===== src/rtl/data_mem_port_pkg.sv =====
// Shared ISA definitions for the MEM-stage load/store port: opcode values and
// opcode decode helpers used by the FSM and the lane formatter.
package data_mem_port_pkg;

  localparam logic [5:0] OPC_LB = 6'h20;
  localparam logic [5:0] OPC_LW = 6'h23;
  localparam logic [5:0] OPC_SB = 6'h28;
  localparam logic [5:0] OPC_SW = 6'h2B;

  function automatic logic [5:0] get_opc(input logic [31:0] insn);
    return insn[31:26];
  endfunction

  function automatic logic is_mem_opc(input logic [5:0] opc);
    return (opc == OPC_LB) || (opc == OPC_LW) || (opc == OPC_SB) || (opc == OPC_SW);
  endfunction

  function automatic logic is_word_opc(input logic [5:0] opc);
    return (opc == OPC_LW) || (opc == OPC_SW);
  endfunction

  function automatic logic is_store_opc(input logic [5:0] opc);
    return (opc == OPC_SB) || (opc == OPC_SW);
  endfunction

endpackage


===== src/rtl/data_mem_port_lane_formatter.sv =====
// Byte-lane steering for stores (byte enables, replicated data) and load
// extraction with sign extension for LB. Purely combinational.
module lane_formatter
  import data_mem_port_pkg::*;
(
  input  logic [5:0]  opc,
  input  logic [1:0]  byte_sel,
  input  logic [31:0] store_data,
  input  logic [31:0] rdata,
  output logic [3:0]  be,
  output logic [31:0] wdata,
  output logic [31:0] load_data
);

  logic [7:0] byte_lane;

  always_comb begin
    // NOTE: every output gets a default first so no path leaves a value held, which would infer a latch.
    be        = 4'hF;
    wdata     = store_data;
    load_data = rdata;
    byte_lane = rdata[8*byte_sel +: 8];
    case (opc)
      OPC_SB: begin
        be    = 4'b0001 << byte_sel;
        wdata = {4{store_data[7:0]}};
      end
      OPC_LB:  load_data = {{24{byte_lane[7]}}, byte_lane};
      default: ;
    endcase
  end

endmodule


===== src/rtl/data_mem_port.sv =====
// MEM-stage load/store engine: issues LB/LW/SB/SW on a grant/valid memory bus,
// stalls the pipeline while the access is outstanding, and returns load data.
module data_mem_port
  import data_mem_port_pkg::*;
#(
  parameter int TIMEOUT = 16,
  parameter int ADDR_W  = 32
) (
  input  logic              clk,
  input  logic              reset_n,
  input  logic              exValid,
  input  logic [31:0]       instruction,
  input  logic [31:0]       aluOut,
  input  logic [31:0]       storeData,
  output logic              stall,
  output logic              done,
  output logic [31:0]       memoryOut,
  output logic              alignErr,
  output logic              busErr,
  output logic              memReq,
  output logic              memWe,
  output logic [ADDR_W-1:0] memAddr,
  output logic [3:0]        memBe,
  output logic [31:0]       memWdata,
  input  logic              memGnt,
  input  logic              memRvalid,
  input  logic [31:0]       memRdata
);

  typedef enum logic [1:0] {S_IDLE, S_REQ, S_WAIT, S_DONE} state_t;

  localparam int             CNT_W    = $clog2(TIMEOUT);
  localparam logic [CNT_W-1:0] CNT_LAST = CNT_W'(TIMEOUT - 1);

  state_t           state;
  logic [CNT_W-1:0] cnt;
  logic [5:0]       opc_q;
  logic [1:0]       addr_q;

  logic [5:0]  live_opc;
  logic        live_mem;
  logic        live_misaligned;
  logic [5:0]  fmt_opc;
  logic [1:0]  fmt_sel;
  logic [3:0]  fmt_be;
  logic [31:0] fmt_wdata;
  logic [31:0] fmt_load;
  logic        timeout;

  assign live_opc        = get_opc(instruction);
  assign live_mem        = exValid && is_mem_opc(live_opc);
  assign live_misaligned = is_word_opc(live_opc) && (aluOut[1:0] != 2'b00);
  assign timeout         = (cnt == CNT_LAST);

  // In IDLE the formatter sees the incoming instruction (store lanes are latched
  // on accept); afterwards it sees the latched access for load formatting.
  assign fmt_opc = (state == S_IDLE) ? live_opc    : opc_q;
  assign fmt_sel = (state == S_IDLE) ? aluOut[1:0] : addr_q;

  lane_formatter u_lane_formatter (
    .opc        (fmt_opc),
    .byte_sel   (fmt_sel),
    .store_data (storeData),
    .rdata      (memRdata),
    .be         (fmt_be),
    .wdata      (fmt_wdata),
    .load_data  (fmt_load)
  );

  assign stall = (state == S_REQ) || (state == S_WAIT) ||
                 ((state == S_IDLE) && live_mem && !live_misaligned);

  // NOTE: state registers use non-blocking assignments so every flop samples pre-edge values.
  always_ff @(posedge clk or negedge reset_n) begin
    if (!reset_n) begin
      state     <= S_IDLE;
      cnt       <= '0;
      opc_q     <= '0;
      addr_q    <= '0;
      done      <= 1'b0;
      alignErr  <= 1'b0;
      busErr    <= 1'b0;
      memoryOut <= '0;
      memReq    <= 1'b0;
      memWe     <= 1'b0;
      memAddr   <= '0;
      memBe     <= '0;
      memWdata  <= '0;
    end else begin
      case (state)
        S_IDLE: begin
          if (live_mem) begin
            opc_q    <= live_opc;
            addr_q   <= aluOut[1:0];
            memAddr  <= {aluOut[ADDR_W-1:2], 2'b00};
            memBe    <= fmt_be;
            memWdata <= fmt_wdata;
            memWe    <= is_store_opc(live_opc);
            cnt      <= '0;
            if (live_misaligned) begin
              state    <= S_DONE;
              done     <= 1'b1;
              alignErr <= 1'b1;
            end else begin
              state  <= S_REQ;
              memReq <= 1'b1;
            end
          end
        end

        S_REQ: begin
          if (memGnt) begin
            memReq <= 1'b0;
            if (is_store_opc(opc_q)) begin
              state <= S_DONE;
              done  <= 1'b1;
            end else if (memRvalid) begin
              memoryOut <= fmt_load;
              state     <= S_DONE;
              done      <= 1'b1;
            end else begin
              state <= S_WAIT;
              cnt   <= cnt + 1'b1;
            end
          end else if (timeout) begin
            memReq    <= 1'b0;
            memoryOut <= '0;
            busErr    <= 1'b1;
            done      <= 1'b1;
            state     <= S_DONE;
          end else begin
            cnt <= cnt + 1'b1;
          end
        end

        S_WAIT: begin
          if (memRvalid) begin
            memoryOut <= fmt_load;
            done      <= 1'b1;
            state     <= S_DONE;
          end else if (timeout) begin
            memoryOut <= '0;
            busErr    <= 1'b1;
            done      <= 1'b1;
            state     <= S_DONE;
          end else begin
            cnt <= cnt + 1'b1;
          end
        end

        S_DONE: begin
          done     <= 1'b0;
          alignErr <= 1'b0;
          busErr   <= 1'b0;
          state    <= S_IDLE;
        end

        default: state <= S_IDLE;
      endcase
    end
  end

endmodule


===== config.mk =====
export PLATFORM = asap7
export DESIGN_NAME = data_mem_port
export DESIGN_NICKNAME = d
export VERILOG_FILES = /design/src/rtl/data_mem_port_pkg.sv /design/src/rtl/data_mem_port_lane_formatter.sv /design/src/rtl/data_mem_port.sv
export SDC_FILE = /design/constraint.sdc
export NUM_CORES = 1
export LEC_CHECK = 0
export BUFFER_PORTS_ARGS = -buffer_cell BUFx2_ASAP7_75t_R
export CAP_MARGIN = 20
export CELL_PAD_IN_SITES_DETAIL_PLACEMENT = 0
export CELL_PAD_IN_SITES_GLOBAL_PLACEMENT = 1
export CORE_MARGIN = 1
export CORE_UTILIZATION = 40
export CORNER = TC
export CTS_CLUSTER_DIAMETER = 15
export DETAILED_ROUTE_END_ITERATION = 10
export PLACE_DENSITY = 0.92
export RECOVER_POWER = 25
export SETUP_SLACK_MARGIN = 30.0
export SYNTH_ARGS = -nofsm -noshare
export SYNTH_HDL_FRONTEND = slang
export SYNTH_HIERARCHICAL = 1
export SYNTH_MINIMUM_KEEP_SIZE = 0
export SYNTH_SLANG_ARGS = --single-unit

===== constraint.sdc =====
# times in ps, capacitances in fF
create_clock -name clk -period 570 [get_ports clk]
set_input_delay 57 -clock clk [delete_from_list [all_inputs] [get_ports clk]]
set_output_delay 57 -clock clk [all_outputs]
set_load 0.5 [all_outputs]

### After elaboration in Yosys (flattened, before gate mapping)

Cells that the tools add are included.

* add/subtract/negate cells: 1
* equality and inequality tests: 22
* shift-type cells: 2
* muxes and demuxes: 44
* reductions and logical operators: 27

Operators with widths (count)
* 2-to-1 mux 32 bit: 7
* one-hot mux 32 bit (2 select lines): 1
* equality test 6 bit (second input constant): 8
* variable part select 32 x 6 -> 8 bit: 1
* 2-to-1 mux 4 bit: 7
* 2-to-1 mux 1 bit: 16
* 2-to-1 mux 2 bit: 6
* != test 3 bit (second input constant): 4
* one-hot mux 4 bit (3 select lines): 1
* AND reduction 3 bit: 4
* != test 2 bit (second input constant): 5
* logical OR 1 bit: 8
* one-hot mux 2 bit (4 select lines): 1
* nonzero test 2 bit: 4
* 2-to-1 mux 6 bit: 1
* nonzero test 3 bit: 2
* AND reduction 5 bit: 1
* adder 4 x 1 -> 4 bit (second input constant): 1
* equality test 2 bit (second input constant): 2
* equality test 4 bit (second input constant): 1
* logical AND 1 bit: 4
* != test 4 x 3 -> 1 bit (second input constant): 1
* one-hot mux 1 bit (2 select lines): 2
* one-hot mux 1 bit (4 select lines): 1
* 7 further kinds: 7

* register bits: 117
* bits of input ports: 133
* output and inout bits: 106
* logic and storage cells: 109

### Logic depth before layout (Yosys ltp)

Gate-level depths: netlist (run 1).

* depth after elaboration: 8
* gate-level depth with buffers: 13

### Modules after synthesis

The synthesis (run 1) kept the hierarchy.

Modules (own cells, without submodules)
* data_mem_port: instances 1, cells an instance 524, area an instance 77.507 um2, seq. area each 44.352 um2
* lane_formatter: instances 1, cells an instance 128, area an instance 11.985 um2, seq. area each 0.000 um2

### Worst setup path after synthesis (run 1)

OpenSTA, ideal clock, no wires.

* path kind: register -> register
* start: reg state[1]
* end: reg memoryOut[26]
* data arrival time: 438.8 ps
* required time: 548.9 ps
* slack: 110.1 ps
* stages on the path, launching flop included: 14
* buffers on the path: 5
* path through: DFFASRHQNx1 > BUFx2 > AND2x2 > BUFx2 > BUFx2 > NOR2x1 > AO21x1 > OR3x1 > OR4x1 > BUFx6f > AOI211x1 > BUFx6f > AO21x2 > AO22x1

* longest elaborated chain between the ends: 8
* elaborated cells between the ends (all ways): 17
* classes of those cells: eq/ne: 5; shift: 1; mux: 8; reduce/logical: 3

RTL lines
* from (decl): RTL line data_mem_port.sv:35 `state_t state;`
* from (signal assigned): RTL line data_mem_port.sv:76 `state <= S_IDLE;`
* from (signal assigned): RTL line data_mem_port.sv:101 `state <= S_DONE;`
* from (signal assigned): RTL line data_mem_port.sv:105 `state <= S_REQ;`
* logical NOT 2 bit (*): RTL line data_mem_port.sv:57 `assign fmt_opc = (state == S_IDLE) ? live_opc : opc_q;`
* 2-to-1 mux 6 bit (*): RTL line data_mem_port.sv:57
* via fmt_opc[1]: RTL line data_mem_port.sv:43 `logic [5:0] fmt_opc;`
* equality test 6 bit (*): RTL line data_mem_port_lane_formatter.sv:23 `case (opc)`
* 2-to-1 mux 32 bit (*): RTL line data_mem_port_lane_formatter.sv:23
* via fmt_load[26]: RTL line data_mem_port.sv:47 `logic [31:0] fmt_load;`
* 2-to-1 mux 32 bit: RTL line data_mem_port.sv:117 `end else if (memRvalid) begin`
* 2-to-1 mux 32 bit: RTL line data_mem_port.sv:114 `if (is_store_opc(opc_q)) begin`
* 2-to-1 mux 32 bit: RTL line data_mem_port.sv:112 `if (memGnt) begin`
* one-hot mux 32 bit (2 select lines) (*): RTL line data_mem_port.sv:90 `case (state)`
* to (signal assigned): RTL line data_mem_port.sv:118 `memoryOut <= fmt_load;`
* to (signal assigned): RTL line data_mem_port.sv:138 `memoryOut <= fmt_load;`
* to (decl): RTL line data_mem_port.sv:17 `output logic [31:0] memoryOut,`

Mark *: on every way through the listed nets, which the timed path passes. The rest lies on a longest branch. The select of a mux whose other input is x is not followed.
A chain may end at the register's enable or synchronous reset.

### Worst setup path in the final report (run 1)

* start: reg state[1]
* end: reg memoryOut[11]

The elaborated chain is that of the path after synthesis.

==> results, run 1 <==
- The run finished with clean final reports.
- The routed wire length on M3 is around 1000 um.
- On the worst path, the slowest cell contributes a delay of between 90 and 100 ps.
- The fraction of layout instances using a drive strength above 1 is 0.367.
- The post-cts sizing count is 0.
- The clock tree from TritonCTS is built.
- The synthesized netlist cell count is 652.
- After synthesis, the share of flip-flops with an asynchronous set or reset is 1.00.
- The critical path crosses 10 cells after its start point.
- Clock tree synthesis inserted a total of 17 buffers.
- The worst-case clock buffer depth is 2.
- CTS saw about 120 sinks.
- The top cell family by delay on the critical path is simple AND/OR/NAND/NOR gates.
- The routed length on M2 is 795 um.
- Entering global routing, the biggest net connects a little over 70 pins.
- The floorplan step defined a die boundary enclosing around 290 um2.
- On the critical path, the stage with the largest delay is an instance of DFFASRHQNx1_ASAP7_75t_R.
- Once layout is complete, the utilization of the core stands at 0.521.
- Data on the critical path arrives at its endpoint at 523 ps.
- The slew of the pin with the lowest slew margin is 287 ps.
- The initial utilization of the core area, before any placement, comes to 0.404.
- The buffer cell driving the clock tree root is BUFx4_ASAP7_75t_R.
- The worst setup path is launched from a register.
- The total global routing overflow is 0.
- The synthesized design spends more area on one cell type than any other, namely DFFASRHQNx1_ASAP7_75t_R.
- The final critical-path required period is about 460 ps.
- At the later pin of the worst-skew pair, clock insertion delay measures about 82 ps.
- The floorplan has between 50 and 60 rows.
- The number of failing hold endpoints at the final stage is 0.
- The region available for standard cell placement spans around 220 um2.
- The detailed router placed ~7,300 vias in this run.
- The number of detailed-route iterations in the first pass is 4.
- The final critical-path share of the clock period is 0.808.
- The repair_antennas step left the layout with diodes totalling 0.
- For this design the static power due to leakage is 79.9 nW.
- The biggest fanout along the worst timing path is 26.
- The port buffer count is 210.
- The number of global-route vias before repair is 6,570.
- Across every metal layer, demand over resource in global routing totals 0.0938.
- The most frequently used flop master after synthesis is DFFASRHQNx1_ASAP7_75t_R.
- The worst register-to-register path has a setup slack of 109 ps.
- From bottom edge to top edge, the die measures about 17 um.
- The wire length of the first global-routing pass is 3440 um.
- The path class of the tightest hold or removal check is input port to register.
- The die extent in x is between 15 and 20 um.
- The highest achievable clock rate is 2.17 GHz.
- The critical path is of the register to register type.
- The post-layout net count is approximately 1,100.
- The average vias per placed instance is roughly 6.7.
- Yosys attributes the largest share of cell area to DFFASRHQNx1_ASAP7_75t_R 50%, AO21x1_ASAP7_75t_R 12%, AND3x1_ASAP7_75t_R 6.8%, INVx1_ASAP7_75t_R 5.7%, AO22x2_ASAP7_75t_R 4.9%.
- The number of max-slew violations in the final report is 0.
- After the first detailed-routing iteration, the DRC count stood at 158.
- The H-tree generated during clock tree synthesis spans 4 levels.
- The total standard cell area after synthesis is slightly below 90 um2.
- In the detailed route, the total length drawn on M4 is between 200 and 300 um.
- In this design, the critical path's most frequently occurring cell is BUFx3_ASAP7_75t_R.
- The number of hold buffers added after CTS was 2.
- The share of synthesized area in the top cell type comes to 0.496.
- The number of top-level pins is ~240.
- The required time at the endpoint of the critical path is 632 ps.
- The synthesized design contains 117 register bits.
- After detailed routing, the average wire length per cell comes to between 2 and 2.5 um.
- Setup repair after global routing left no endpoint under its margin.
- The uppermost layer routed is M5.
- After clock tree synthesis, the setup repair step added 0 buffers.
- The hold-critical path depth is 3.
- Yosys printed 33 warnings.
- For this run, design rule violations remaining after detail routing come to 0.
- The wire-length estimate of the detail-placed layout is approximately 1600 um.
- The area growth from synthesis to final layout is 28.7%.
- Clock-pin slew was measured on the worst setup and hold paths at 14 ps.
- The worst-case reg-to-reg path depth is 10.
- The max-cap violation count is 0.
- Synthesis instantiated 31 different standard cells from the library.
- Of the synthesized area, sequential elements account for 0.496.
- The critical path endpoint category is a register.
- The final clock skew is about 5.2 ps.
- The routed wire length is 2240 um.
- The number of endpoints failing setup at the final stage is 0.
- The last weighted congestion value of the routability-driven placer is 0.555.
- Across the VDD grid, the largest voltage drop is 3.61 mV.
- The mean instance size in the synthesized netlist is 0.137 um2.
- The final antenna-violating net count is 0.
- In this run the power density over the cells is 11,300 mW/mm2.
- The critical path contains buffers and inverters numbering 2 combined.
- In the final timing run, aggregate negative setup slack is 0 ps.
- In this run the tightest slew margin relative to its limit is 0.103.
- The critical path goes through AND2x2 > NOR2x1 > AO21x1 > OR3x1 > OR4x1 > BUFx3 > AOI211x1 > BUFx3 > AO21x2 > AO22x2.
- Overall power consumption after layout is estimated at 1.30 mW.
==> worst paths after layout <==
path	from	endpoint
setup / recovery	state[1]$_DFFE_PN0P_	memoryOut[11]$_DFFE_PN0P_
hold / removal	instruction[29]	memWe$_DFFE_PN0P_
setup reg to reg	state[1]$_DFFE_PN0P_	memoryOut[11]$_DFFE_PN0P_
hold reg to reg	memWe$_DFFE_PN0P_	memWe$_DFFE_PN0P_
max in group asynchronous	reset_n	memAddr[31]$_DFFE_PN0P_
min in group asynchronous	reset_n	memoryOut[31]$_DFFE_PN0P_
==> final cells by class <==
class / count / area [um2]
fillers: 1203 / 106
flip-flops and latches: 117 / 44.4
multi-input cells: 363 / 35.8
repair buffers: 224 / 16.4
tie cells: 119 / 5.21
inverters: 117 / 5.12
clock buffers: 23 / 4.33
well taps: 110 / 3.21
clock inverters: 9 / 0.787
==> logic make-up (layout without fill, tap and decap cells) <==
| logic type | Yosys count | count (layout) | synth area share |
|---|---|---|---|
| compound gates | 217 | 217 | 0.253 |
| simple gates | 144 | 144 | 0.143 |
| buf+inv | 170 | 373 | 0.104 |
| other cells | 2 | 119 | 0.000978 |
| flops | 117 | 117 | 0.496 |
| xor+xnor | 2 | 2 | 0.00358 |
==> metal layers <==
layer / track usage / vias up
M7: 0 / -
M6: 0 / 0
M5: 0.0412 / 0
M4: 0.0278 / 169
M3: 0.176 / 560
M2: 0.219 / 3909
M1: - / 2665
==> worst register-to-register path: stages, from the launching register on <==
cell and delay, ps:
DFFASRHQNx1_ASAP7_75t_R 91, AND2x2_ASAP7_75t_R 63, NOR2x1_ASAP7_75t_R 20, AO21x1_ASAP7_75t_R 33, OR3x1_ASAP7_75t_R 32, OR4x1_ASAP7_75t_R 39
BUFx3_ASAP7_75t_R 40, AOI211x1_ASAP7_75t_R 25, BUFx3_ASAP7_75t_R 44, AO21x2_ASAP7_75t_R 32, AO22x2_ASAP7_75t_R 22
==> cell usage in the layout (no fill, tap or decap), drive strengths merged, types with 2 or more instances in the layout <==
cell	netlist	final
DFFASRHQN	117	117
AO21	144	144
AND2	17	17
AOI21	2	2
OR3	8	8
OR2	12	12
BUF	53	247
TIEHI	1	117
AO22	39	39
AOI22	3	3
OA211	9	9
NOR2	17	17
AOI211	2	2
INV	117	126
TIELO	1	2
NAND2	9	9
OR4	4	4
AND3	70	70
AND4	5	5
OAI21	6	6
OA21	10	10
==> registers in the layout, summed over array words and instances, names as in the netlist, 2 cells and up <==
name,cells
memBe,4
memAddr,30
cnt,4
memWdata,32
addr_q,2
opc_q,6
memoryOut,32
state,2
==> synth_stat cells (5+ instances only) <==
cell and instances:
AO21x2_ASAP7_75t_R 20, BUFx2_ASAP7_75t_R 44, AND2x2_ASAP7_75t_R 17, AND3x1_ASAP7_75t_R 70
AND4x1_ASAP7_75t_R 5, INVx1_ASAP7_75t_R 117, OR3x1_ASAP7_75t_R 8, DFFASRHQNx1_ASAP7_75t_R 117
OR2x2_ASAP7_75t_R 12, OA21x2_ASAP7_75t_R 10, OAI21x1_ASAP7_75t_R 6, AO22x2_ASAP7_75t_R 30
AO21x1_ASAP7_75t_R 124, OA211x2_ASAP7_75t_R 9, AO22x1_ASAP7_75t_R 9, NAND2x1_ASAP7_75t_R 9
NOR2x1_ASAP7_75t_R 17, BUFx3_ASAP7_75t_R 6
==> through the flow <==
step	hold WS, ps	worst slack (ps)	instances	instance area (um2)
final	4.01	109	1082	115
after global routing	1.02	98.5	1082	115
after CTS	0.315	115	1079	115
after detailed placement	57.1	116	1045	110
after global placement	57.1	122	1045	110
after floorplan	35.8	110	769	94.6
==> power by group <==
part,switching [mW],internal (mW)
Clock,0.107,0.162
Sequential,0.0453,0.382
Combinational,0.298,0.304
No activity file was read; power rests on OpenSTA's default activity.
==> inputs of run 2 (changes only) <==
Settings changed: CORE_UTILIZATION 40 to 36, PLACE_DENSITY 0.92 to 0.88.
Clock period 570 ps to 390 ps, I/O delays scaled along.
==> results, run 2 (synthesis results as in run 1) <==
- The flow ran to the end, and the final reports show no timing, DRC or antenna violations.
- The final critical-path required period came to 351 ps (-110 ps).
- The number of design-rule violations left by the first detailed-router iteration is 266 (+68%).
- The largest registers in the layout are memWdata: 32 flops, memoryOut: 32 flops, memAddr: 30 flops.
- The M4 track demand over resource came to 0.0242 (-0.00361).
- The tree is rooted in a BUFx4_ASAP7_75t_R.
- The fraction of layout instances using a drive strength above 1 is 0.422 (+0.0552).
- The slew of the pin with the lowest slew margin is 245 ps (-42.4 ps).
- The number of endpoints failing setup at the final stage is 0 (unchanged).
- The final clock skew was 4.88 ps (-0.341 ps).
- The clock slew seen by the registers of the worst setup and hold paths came to 15 ps (about the same).
- The minimum setup slack in the final design is 39.4 ps (-69.9 ps).
- The largest individual stage delay along the critical path comes from the cell DFFASRHQNx1_ASAP7_75t_R.
- The number of detailed-route iterations in the first pass was 4 (unchanged).
- The worst hold slack across all endpoints is 3.89 ps (-0.123 ps).
- The setup path with the least slack is of type register to register.
- The final antenna-violating net count is 0 (unchanged).
- The power density normalized to cell area was 16,100 mW/mm2 (+43%).
- The post-place setup slack came to 21.0 ps (-94.7 ps).
- The number of antenna cells inserted is 0 (unchanged).
- The number of clock sinks is 117 (unchanged).
- The wire length of the first global-routing pass is 3610 um (+5.0%).
- The static leakage was 87.9 nW (+9.9%).
- The critical path buffer and inverter count is 2 (unchanged).
- The maximum number of pins on one net before global-route repair is 62 (-13%).
- The post-layout net count is 1,178 (+7.9%).
- The routed wire length is 2350 um (+4.7%).
- Setup repair after global routing could not meet its margin everywhere.
- The worst hold-check path type is input port to register.
- The worst-case clock buffer depth is 2 (unchanged).
- The biggest fanout along the worst timing path is 25 (-3.8%).
- The total chip power came to 1.97 mW (+52%).
- TritonCTS built the clock tree.
- The last weighted congestion value of the routability-driven placer is 0.565 (+1.8%).
- The area of the placeable core is 246 um2 (+11%).
- The number of instances in the placed design is 1,057 (+1.1%).
- The top cell family by delay on the critical path is compound AO/OA/AOI/OAI gates.
- The critical path endpoint category is a register.
- From synthesis to final layout, the design area changed by 37.1%.
- The average vias per placed instance is 6.53 (-3.3%).
- The port buffer count is 210 (unchanged).
- The final cell area excluding filler cells is 123 um2 (+6.5%).
- The chip height was 17.8 um (+4.8%).
- Traced cell by cell, the critical path runs through BUFx3 > NAND2x1 > AO21x1 > OR3x1 > OR4x1 > AOI211x1 > BUFx5 > AO21x2 > AO22x2.
- The sum of net half-perimeters after detailed placement came to 1650 um (+0.60%).
- The via count is 7,661 (+4.9%).
- The count of filler cells inserted in the layout came to 1,308 (+8.7%).
- The wire length per cell after detailed routing is 2.00 um (-3.5%).
- The number of max-slew violations in the final report is 0 (unchanged).
- Leaving out fill and tap cells, the most frequent cells in the layout are 294 x BUFx2_ASAP7_75t_R, 124 x AO21x1_ASAP7_75t_R, 117 x DFFASRHQNx1_ASAP7_75t_R, 117 x TIEHIx1_ASAP7_75t_R, 115 x INVx1_ASAP7_75t_R.
- The amount of wire on M4 after detailed routing is 233 um (-7.5%).
- The required time at the endpoint of the critical path is 452 ps (-180 ps).
- The initial cell density of the core came to 0.364 (-0.0407).
- The die area was 316 um2 (+9.8%).
- The DRC violations left is 0 (unchanged).
- The final critical-path share of the clock period is 0.899 (+0.0907).
- The startpoint kind of the worst setup timing path is a register.
- The headroom to the max-slew limit came to 0.235 (+0.133).
- The die extent in x was 17.8 um (+4.8%).
- The routed length on M2 came to 876 um (+10%).
- The peak ir drop on the vdd network came to 4.43 mV (+23%).
- The stage delay of the slowest cell on the critical path is 65 ps (-25 ps).
- The area after detailed placement is 111 um2 (+0.86%).
- The worst endpoint data arrival time is 413 ps (-110 ps).
- The count of standard-cell rows is 58 (+5.5%).
- The layer flagged by global routing as most heavily used is M2.
- The number of top-level pins came to 239 (unchanged).
- The fraction of M3 tracks used by global routing is 0.161 (-0.0145).
- The global-route track usage on M2 is 0.214 (-0.00526).
- The deepest level of the CTS H-tree is 4 (unchanged).
- The number of failing hold endpoints at the final stage was 0 (unchanged).
- The number of buffers added by the clock tree synthesis step was 17 (unchanged).
- The number of global-route vias before repair came to 6,754 (+2.8%).
- The routed wire length on M3 came to 1090 um (+5.1%).
- The library cell used most frequently in the layout, excluding fill and tap cells, is BUFx2_ASAP7_75t_R.
- The clock latency reported for the late side of the worst-skew pair was 82 ps (about the same).
- The highest achievable clock rate came to 2.85 GHz (+31%).
- The total global routing overflow came to 0 (unchanged).
- The post-layout instance count excluding filler cells is 1,174 (+8.5%).
- The core utilization of the finished layout is 0.498 (-0.0221).
- The total routing resource utilization after global routing is 0.0887 (-0.00512).
- The accumulated negative setup slack came to 0 ps (unchanged).
- The max-cap violation count was 0 (unchanged).
==> run 2: changes by cell type in the layout (fill, tap and decap cells not counted), sizes merged <==
cell  change
INV       -5
AND2      +1
BUF      +90
==> run 2: worst reg2reg max path, stage delays in order, from the launching register on <==
cell and delay (ps):
DFFASRHQNx1_ASAP7_75t_R 65, BUFx3_ASAP7_75t_R 33, NAND2x1_ASAP7_75t_R 21, AO21x1_ASAP7_75t_R 35
OR3x1_ASAP7_75t_R 33, OR4x1_ASAP7_75t_R 38, AOI211x1_ASAP7_75t_R 17, BUFx5_ASAP7_75t_R 38
AO21x2_ASAP7_75t_R 29, AO22x2_ASAP7_75t_R 21
==> run 2: timing repair <==
| item | 4_1_cts | 5_1_grt |
|---|---|---|
| endpoints found under the hold margin | 124 | 2 |
| cloned | 0 | 1 |
| setup buffers | 0 | 4 |
| endpoints found under the setup margin | 25 | 50 |
| resized for setup | 1 | 6 |
| hold buffers | 78 | 2 |
| pin swaps | 0 | 1 |
==> run 2: worst paths after layout <==
check	from	to	slack, ps	cells past startpoint
max in group asynchronous	reset_n	memWdata[7]$_DFFE_PN0P_	188	4
min in group asynchronous	reset_n	memoryOut[29]$_DFFE_PN0P_	27	3
max	state[1]$_DFFE_PN0P_	memoryOut[19]$_DFFE_PN0P_	39	9
min reg2reg	memWe$_DFFE_PN0P_	memWe$_DFFE_PN0P_	58	1
max reg2reg	state[1]$_DFFE_PN0P_	memoryOut[19]$_DFFE_PN0P_	39	9
min	memGnt	memReq$_DFFE_PN0P_	4	3
==> run 2: power breakdown <==
group | total (mW) | switching, mW | internal [mW]
Combinational | 0.931 | 0.453 | 0.478
Sequential | 0.619 | 0.0608 | 0.558
Clock | 0.424 | 0.149 | 0.275
Total | 1.97 | 0.663 | 1.31
==> run 2: routing by layer <==
metal,share of wire,vias up
M4,0.099,159
M5,0.064,2
M6,0,0
M2,0.37,4102
M3,0.46,560
M1,-,2838
M7,0,-
==> run 2: layout make-up <==
class                           instances  area, um2  share of cell area
Multi-Input combinational cell        364       36.1               0.294
Tap cell                              116       3.38              0.0276
Inverter                              117       5.15              0.0420
Tie cell                              119       5.21              0.0424
Timing Repair Buffer                  309       22.9               0.187
Clock buffer                           28       5.23              0.0427
Clock inverter                          4      0.321             0.00261
Sequential cell                       117       44.4               0.362
==> inputs of run 3 (changes only) <==
Settings changed: PLACE_DENSITY 0.88 to 0.85.
==> results, run 3 (synthesis results as in run 1) <==
- The number of global-route vias before repair was 6,879 (+1.9%).
- The final critical-path share of the clock period came to 0.881 (-0.0180).
- The DRC violations left came to 0 (unchanged).
- The area after detailed placement is 111 um2 (about the same).
- The number of top-level pins is 239 (unchanged).
- The last weighted congestion value of the routability-driven placer came to 0.581 (+3.0%).
- The biggest fanout along the worst timing path was 28 (+12%).
- The total global routing overflow came to 0 (unchanged).
- The total routing resource utilization after global routing is 0.0900 (+0.00128).
- The number of detailed-route iterations in the first pass is 4 (unchanged).
- The number of max-slew violations in the final report is 85 (+85).
- The clock latency reported for the late side of the worst-skew pair was 83 ps (about the same).
- The final critical-path required period is 344 ps (-7.00 ps).
- The final antenna-violating net count is 0 (unchanged).
- The worst endpoint data arrival time was 417 ps (+5 ps).
- The headroom to the max-slew limit is -0.142 (-0.377).
- The number of failing hold endpoints at the final stage is 0 (unchanged).
- The max-cap violation count is 0 (unchanged).
- The worst-case clock buffer depth is 2 (unchanged).
- The number of design-rule violations left by the first detailed-router iteration came to 201 (-24%).
- The initial cell density of the core is 0.364 (unchanged).
- The die extent in x came to 17.8 um (unchanged).
- The final reports fail on slew limit.
- The worst hold-check path type is input port to register.
- The number of buffers added by the clock tree synthesis step is 17 (unchanged).
- The area of the placeable core was 246 um2 (unchanged).
- The power density normalized to cell area is 15,800 mW/mm2 (-2.0%).
- The area growth from synthesis to final layout is 36.8%.
- The clock slew seen by the registers of the worst setup and hold paths was 14 ps (about the same).
- The chip height came to 17.8 um (unchanged).
- In the layout the commonest cells are 295 x BUFx2_ASAP7_75t_R, 124 x AO21x1_ASAP7_75t_R, 117 x DFFASRHQNx1_ASAP7_75t_R, 117 x TIEHIx1_ASAP7_75t_R, 115 x INVx1_ASAP7_75t_R.
- The total chip power was 1.93 mW (-2.2%).
- The deepest level of the CTS H-tree came to 4 (unchanged).
- The via count is 7,612 (-0.64%).
- STA classifies the critical path startpoint as a register.
- The maximum number of pins on one net before global-route repair is 85 (+37%).
- Setup repair after global routing left no endpoint under its margin.
- The routed wire length is 2380 um (+1.1%).
- The run finished, with violations left.
- The slew of the pin with the lowest slew margin was 365 ps (+121 ps).
- The number of clock sinks came to 117 (unchanged).
- The wire length per cell after detailed routing is 2.02 um (+0.89%).
- The accumulated negative setup slack is 0 ps (unchanged).
- The area occupied by multi-input gates was 36.0 um2 (-0.16%).
- TritonCTS built the clock tree.
- The post-place setup slack came to 38.3 ps (+17.3 ps).
- The number of endpoints failing setup at the final stage is 0 (unchanged).
- The sum of net half-perimeters after detailed placement is 1650 um (+0.52%).
- In the final layout, the registers with the most flip-flops are memWdata: 32 flops, memoryOut: 32 flops, memAddr: 30 flops.
- The wire length of the first global-routing pass is 3660 um (+1.5%).
- The count of filler cells inserted in the layout is 1,305 (-0.23%).
- The core utilization of the finished layout was 0.498 (-0.000948).
- The final clock skew is 5.02 ps (+0.146 ps).
- The die area is 316 um2 (unchanged).
- The static leakage was 87.8 nW (about the same).
- The critical path is of the register to register type.
- The fraction of layout instances using a drive strength above 1 came to 0.424 (+0.00163).
- The most common cell after layout, fill and taps aside is BUFx2_ASAP7_75t_R.
- The buffer cell driving the clock tree root is BUFx4_ASAP7_75t_R.
- The critical path endpoint category is a register.
- The required time at the endpoint of the critical path is 464 ps (+12 ps).
- The final cell area excluding filler cells was 122 um2 (-0.19%).
- The count of standard-cell rows is 58 (unchanged).
- The number of antenna cells inserted is 0 (unchanged).
- The highest achievable clock rate is 2.91 GHz (+2.0%).
- The minimum setup slack in the final design is 46.4 ps (+7.00 ps).
- The area used by sequential logic in the layout was 44.4 um2 (unchanged).
- The port buffer count is 210 (unchanged).
- The peak ir drop on the vdd network is 5.10 mV (+15%).
- The average vias per placed instance was 6.47 (-0.89%).
- The post-layout net count is 1,181 (+0.25%).
[run 3: per-layer routing]
layer	vias to the layer above	track usage	wire length (um)
M3	502	0.168	1120
M7	-	0	0
M4	154	0.0293	230
M1	2843	-	-
M5	4	0.0385	142
M6	4	0	0
M2	4105	0.210	887
[run 3: worst paths after layout]
kind                       slack [ps]                        end  depth (start not counted)                 start
max                                46   memWdata[30]$_DFFE_PN0P_                          9  state[0]$_DFFE_PN0P_
min                                 3       opc_q[1]$_DFFE_PN0P_                          3       instruction[27]
max reg2reg                        46   memWdata[30]$_DFFE_PN0P_                          9  state[0]$_DFFE_PN0P_
min reg2reg                        57          memWe$_DFFE_PN0P_                          1     memWe$_DFFE_PN0P_
max in group asynchronous         221         cnt[3]$_DFFE_PN0P_                          4               reset_n
min in group asynchronous          31  memoryOut[12]$_DFFE_PN0P_                          4               reset_n
[run 3: through the flow]
stage,hold slack [ps],instances
after floorplan,17.8,769
after global placement,57.3,1057
after detailed placement,56.9,1057
after CTS,0.283,1169
after global routing,0.0971,1177
final,3.13,1177
[run 3: timing repair]
| item | 4_1_cts | 5_1_grt |
|---|---|---|
| hold buffers | 80 | 3 |
| endpoints found under the hold margin | 109 | 26 |
| setup endpoints to repair | 1 | 28 |
| setup buffers | 0 | 5 |
| gates resized for setup | 5 | 9 |
[run 3: power breakdown]
part	leakage (nW)	switching, mW	internal (mW)
Combinational	61.6	0.452	0.472
Sequential	19.1	0.0595	0.558
Clock	7.12	0.160	0.229
Total	87.8	0.671	1.26
[run 3: layout make-up]
cell class,count,area share
Tie cell,119,0.0425
Multi-Input combinational cell,363,0.294
Timing Repair Buffer,313,0.190
Tap cell,116,0.0276
Inverter,117,0.0420
Clock buffer,22,0.0341
Clock inverter,10,0.00703
Sequential cell,117,0.362
[run 3: critical path, stage by stage (launching register included)]
cell	delay, ps
DFFASRHQNx1_ASAP7_75t_R	63
BUFx3_ASAP7_75t_R	34
AND3x1_ASAP7_75t_R	22
AO21x1_ASAP7_75t_R	28
OR4x1_ASAP7_75t_R	42
OR3x1_ASAP7_75t_R	33
BUFx4f_ASAP7_75t_R	33
AO21x1_ASAP7_75t_R	32
AND3x1_ASAP7_75t_R	17
AO21x1_ASAP7_75t_R	22
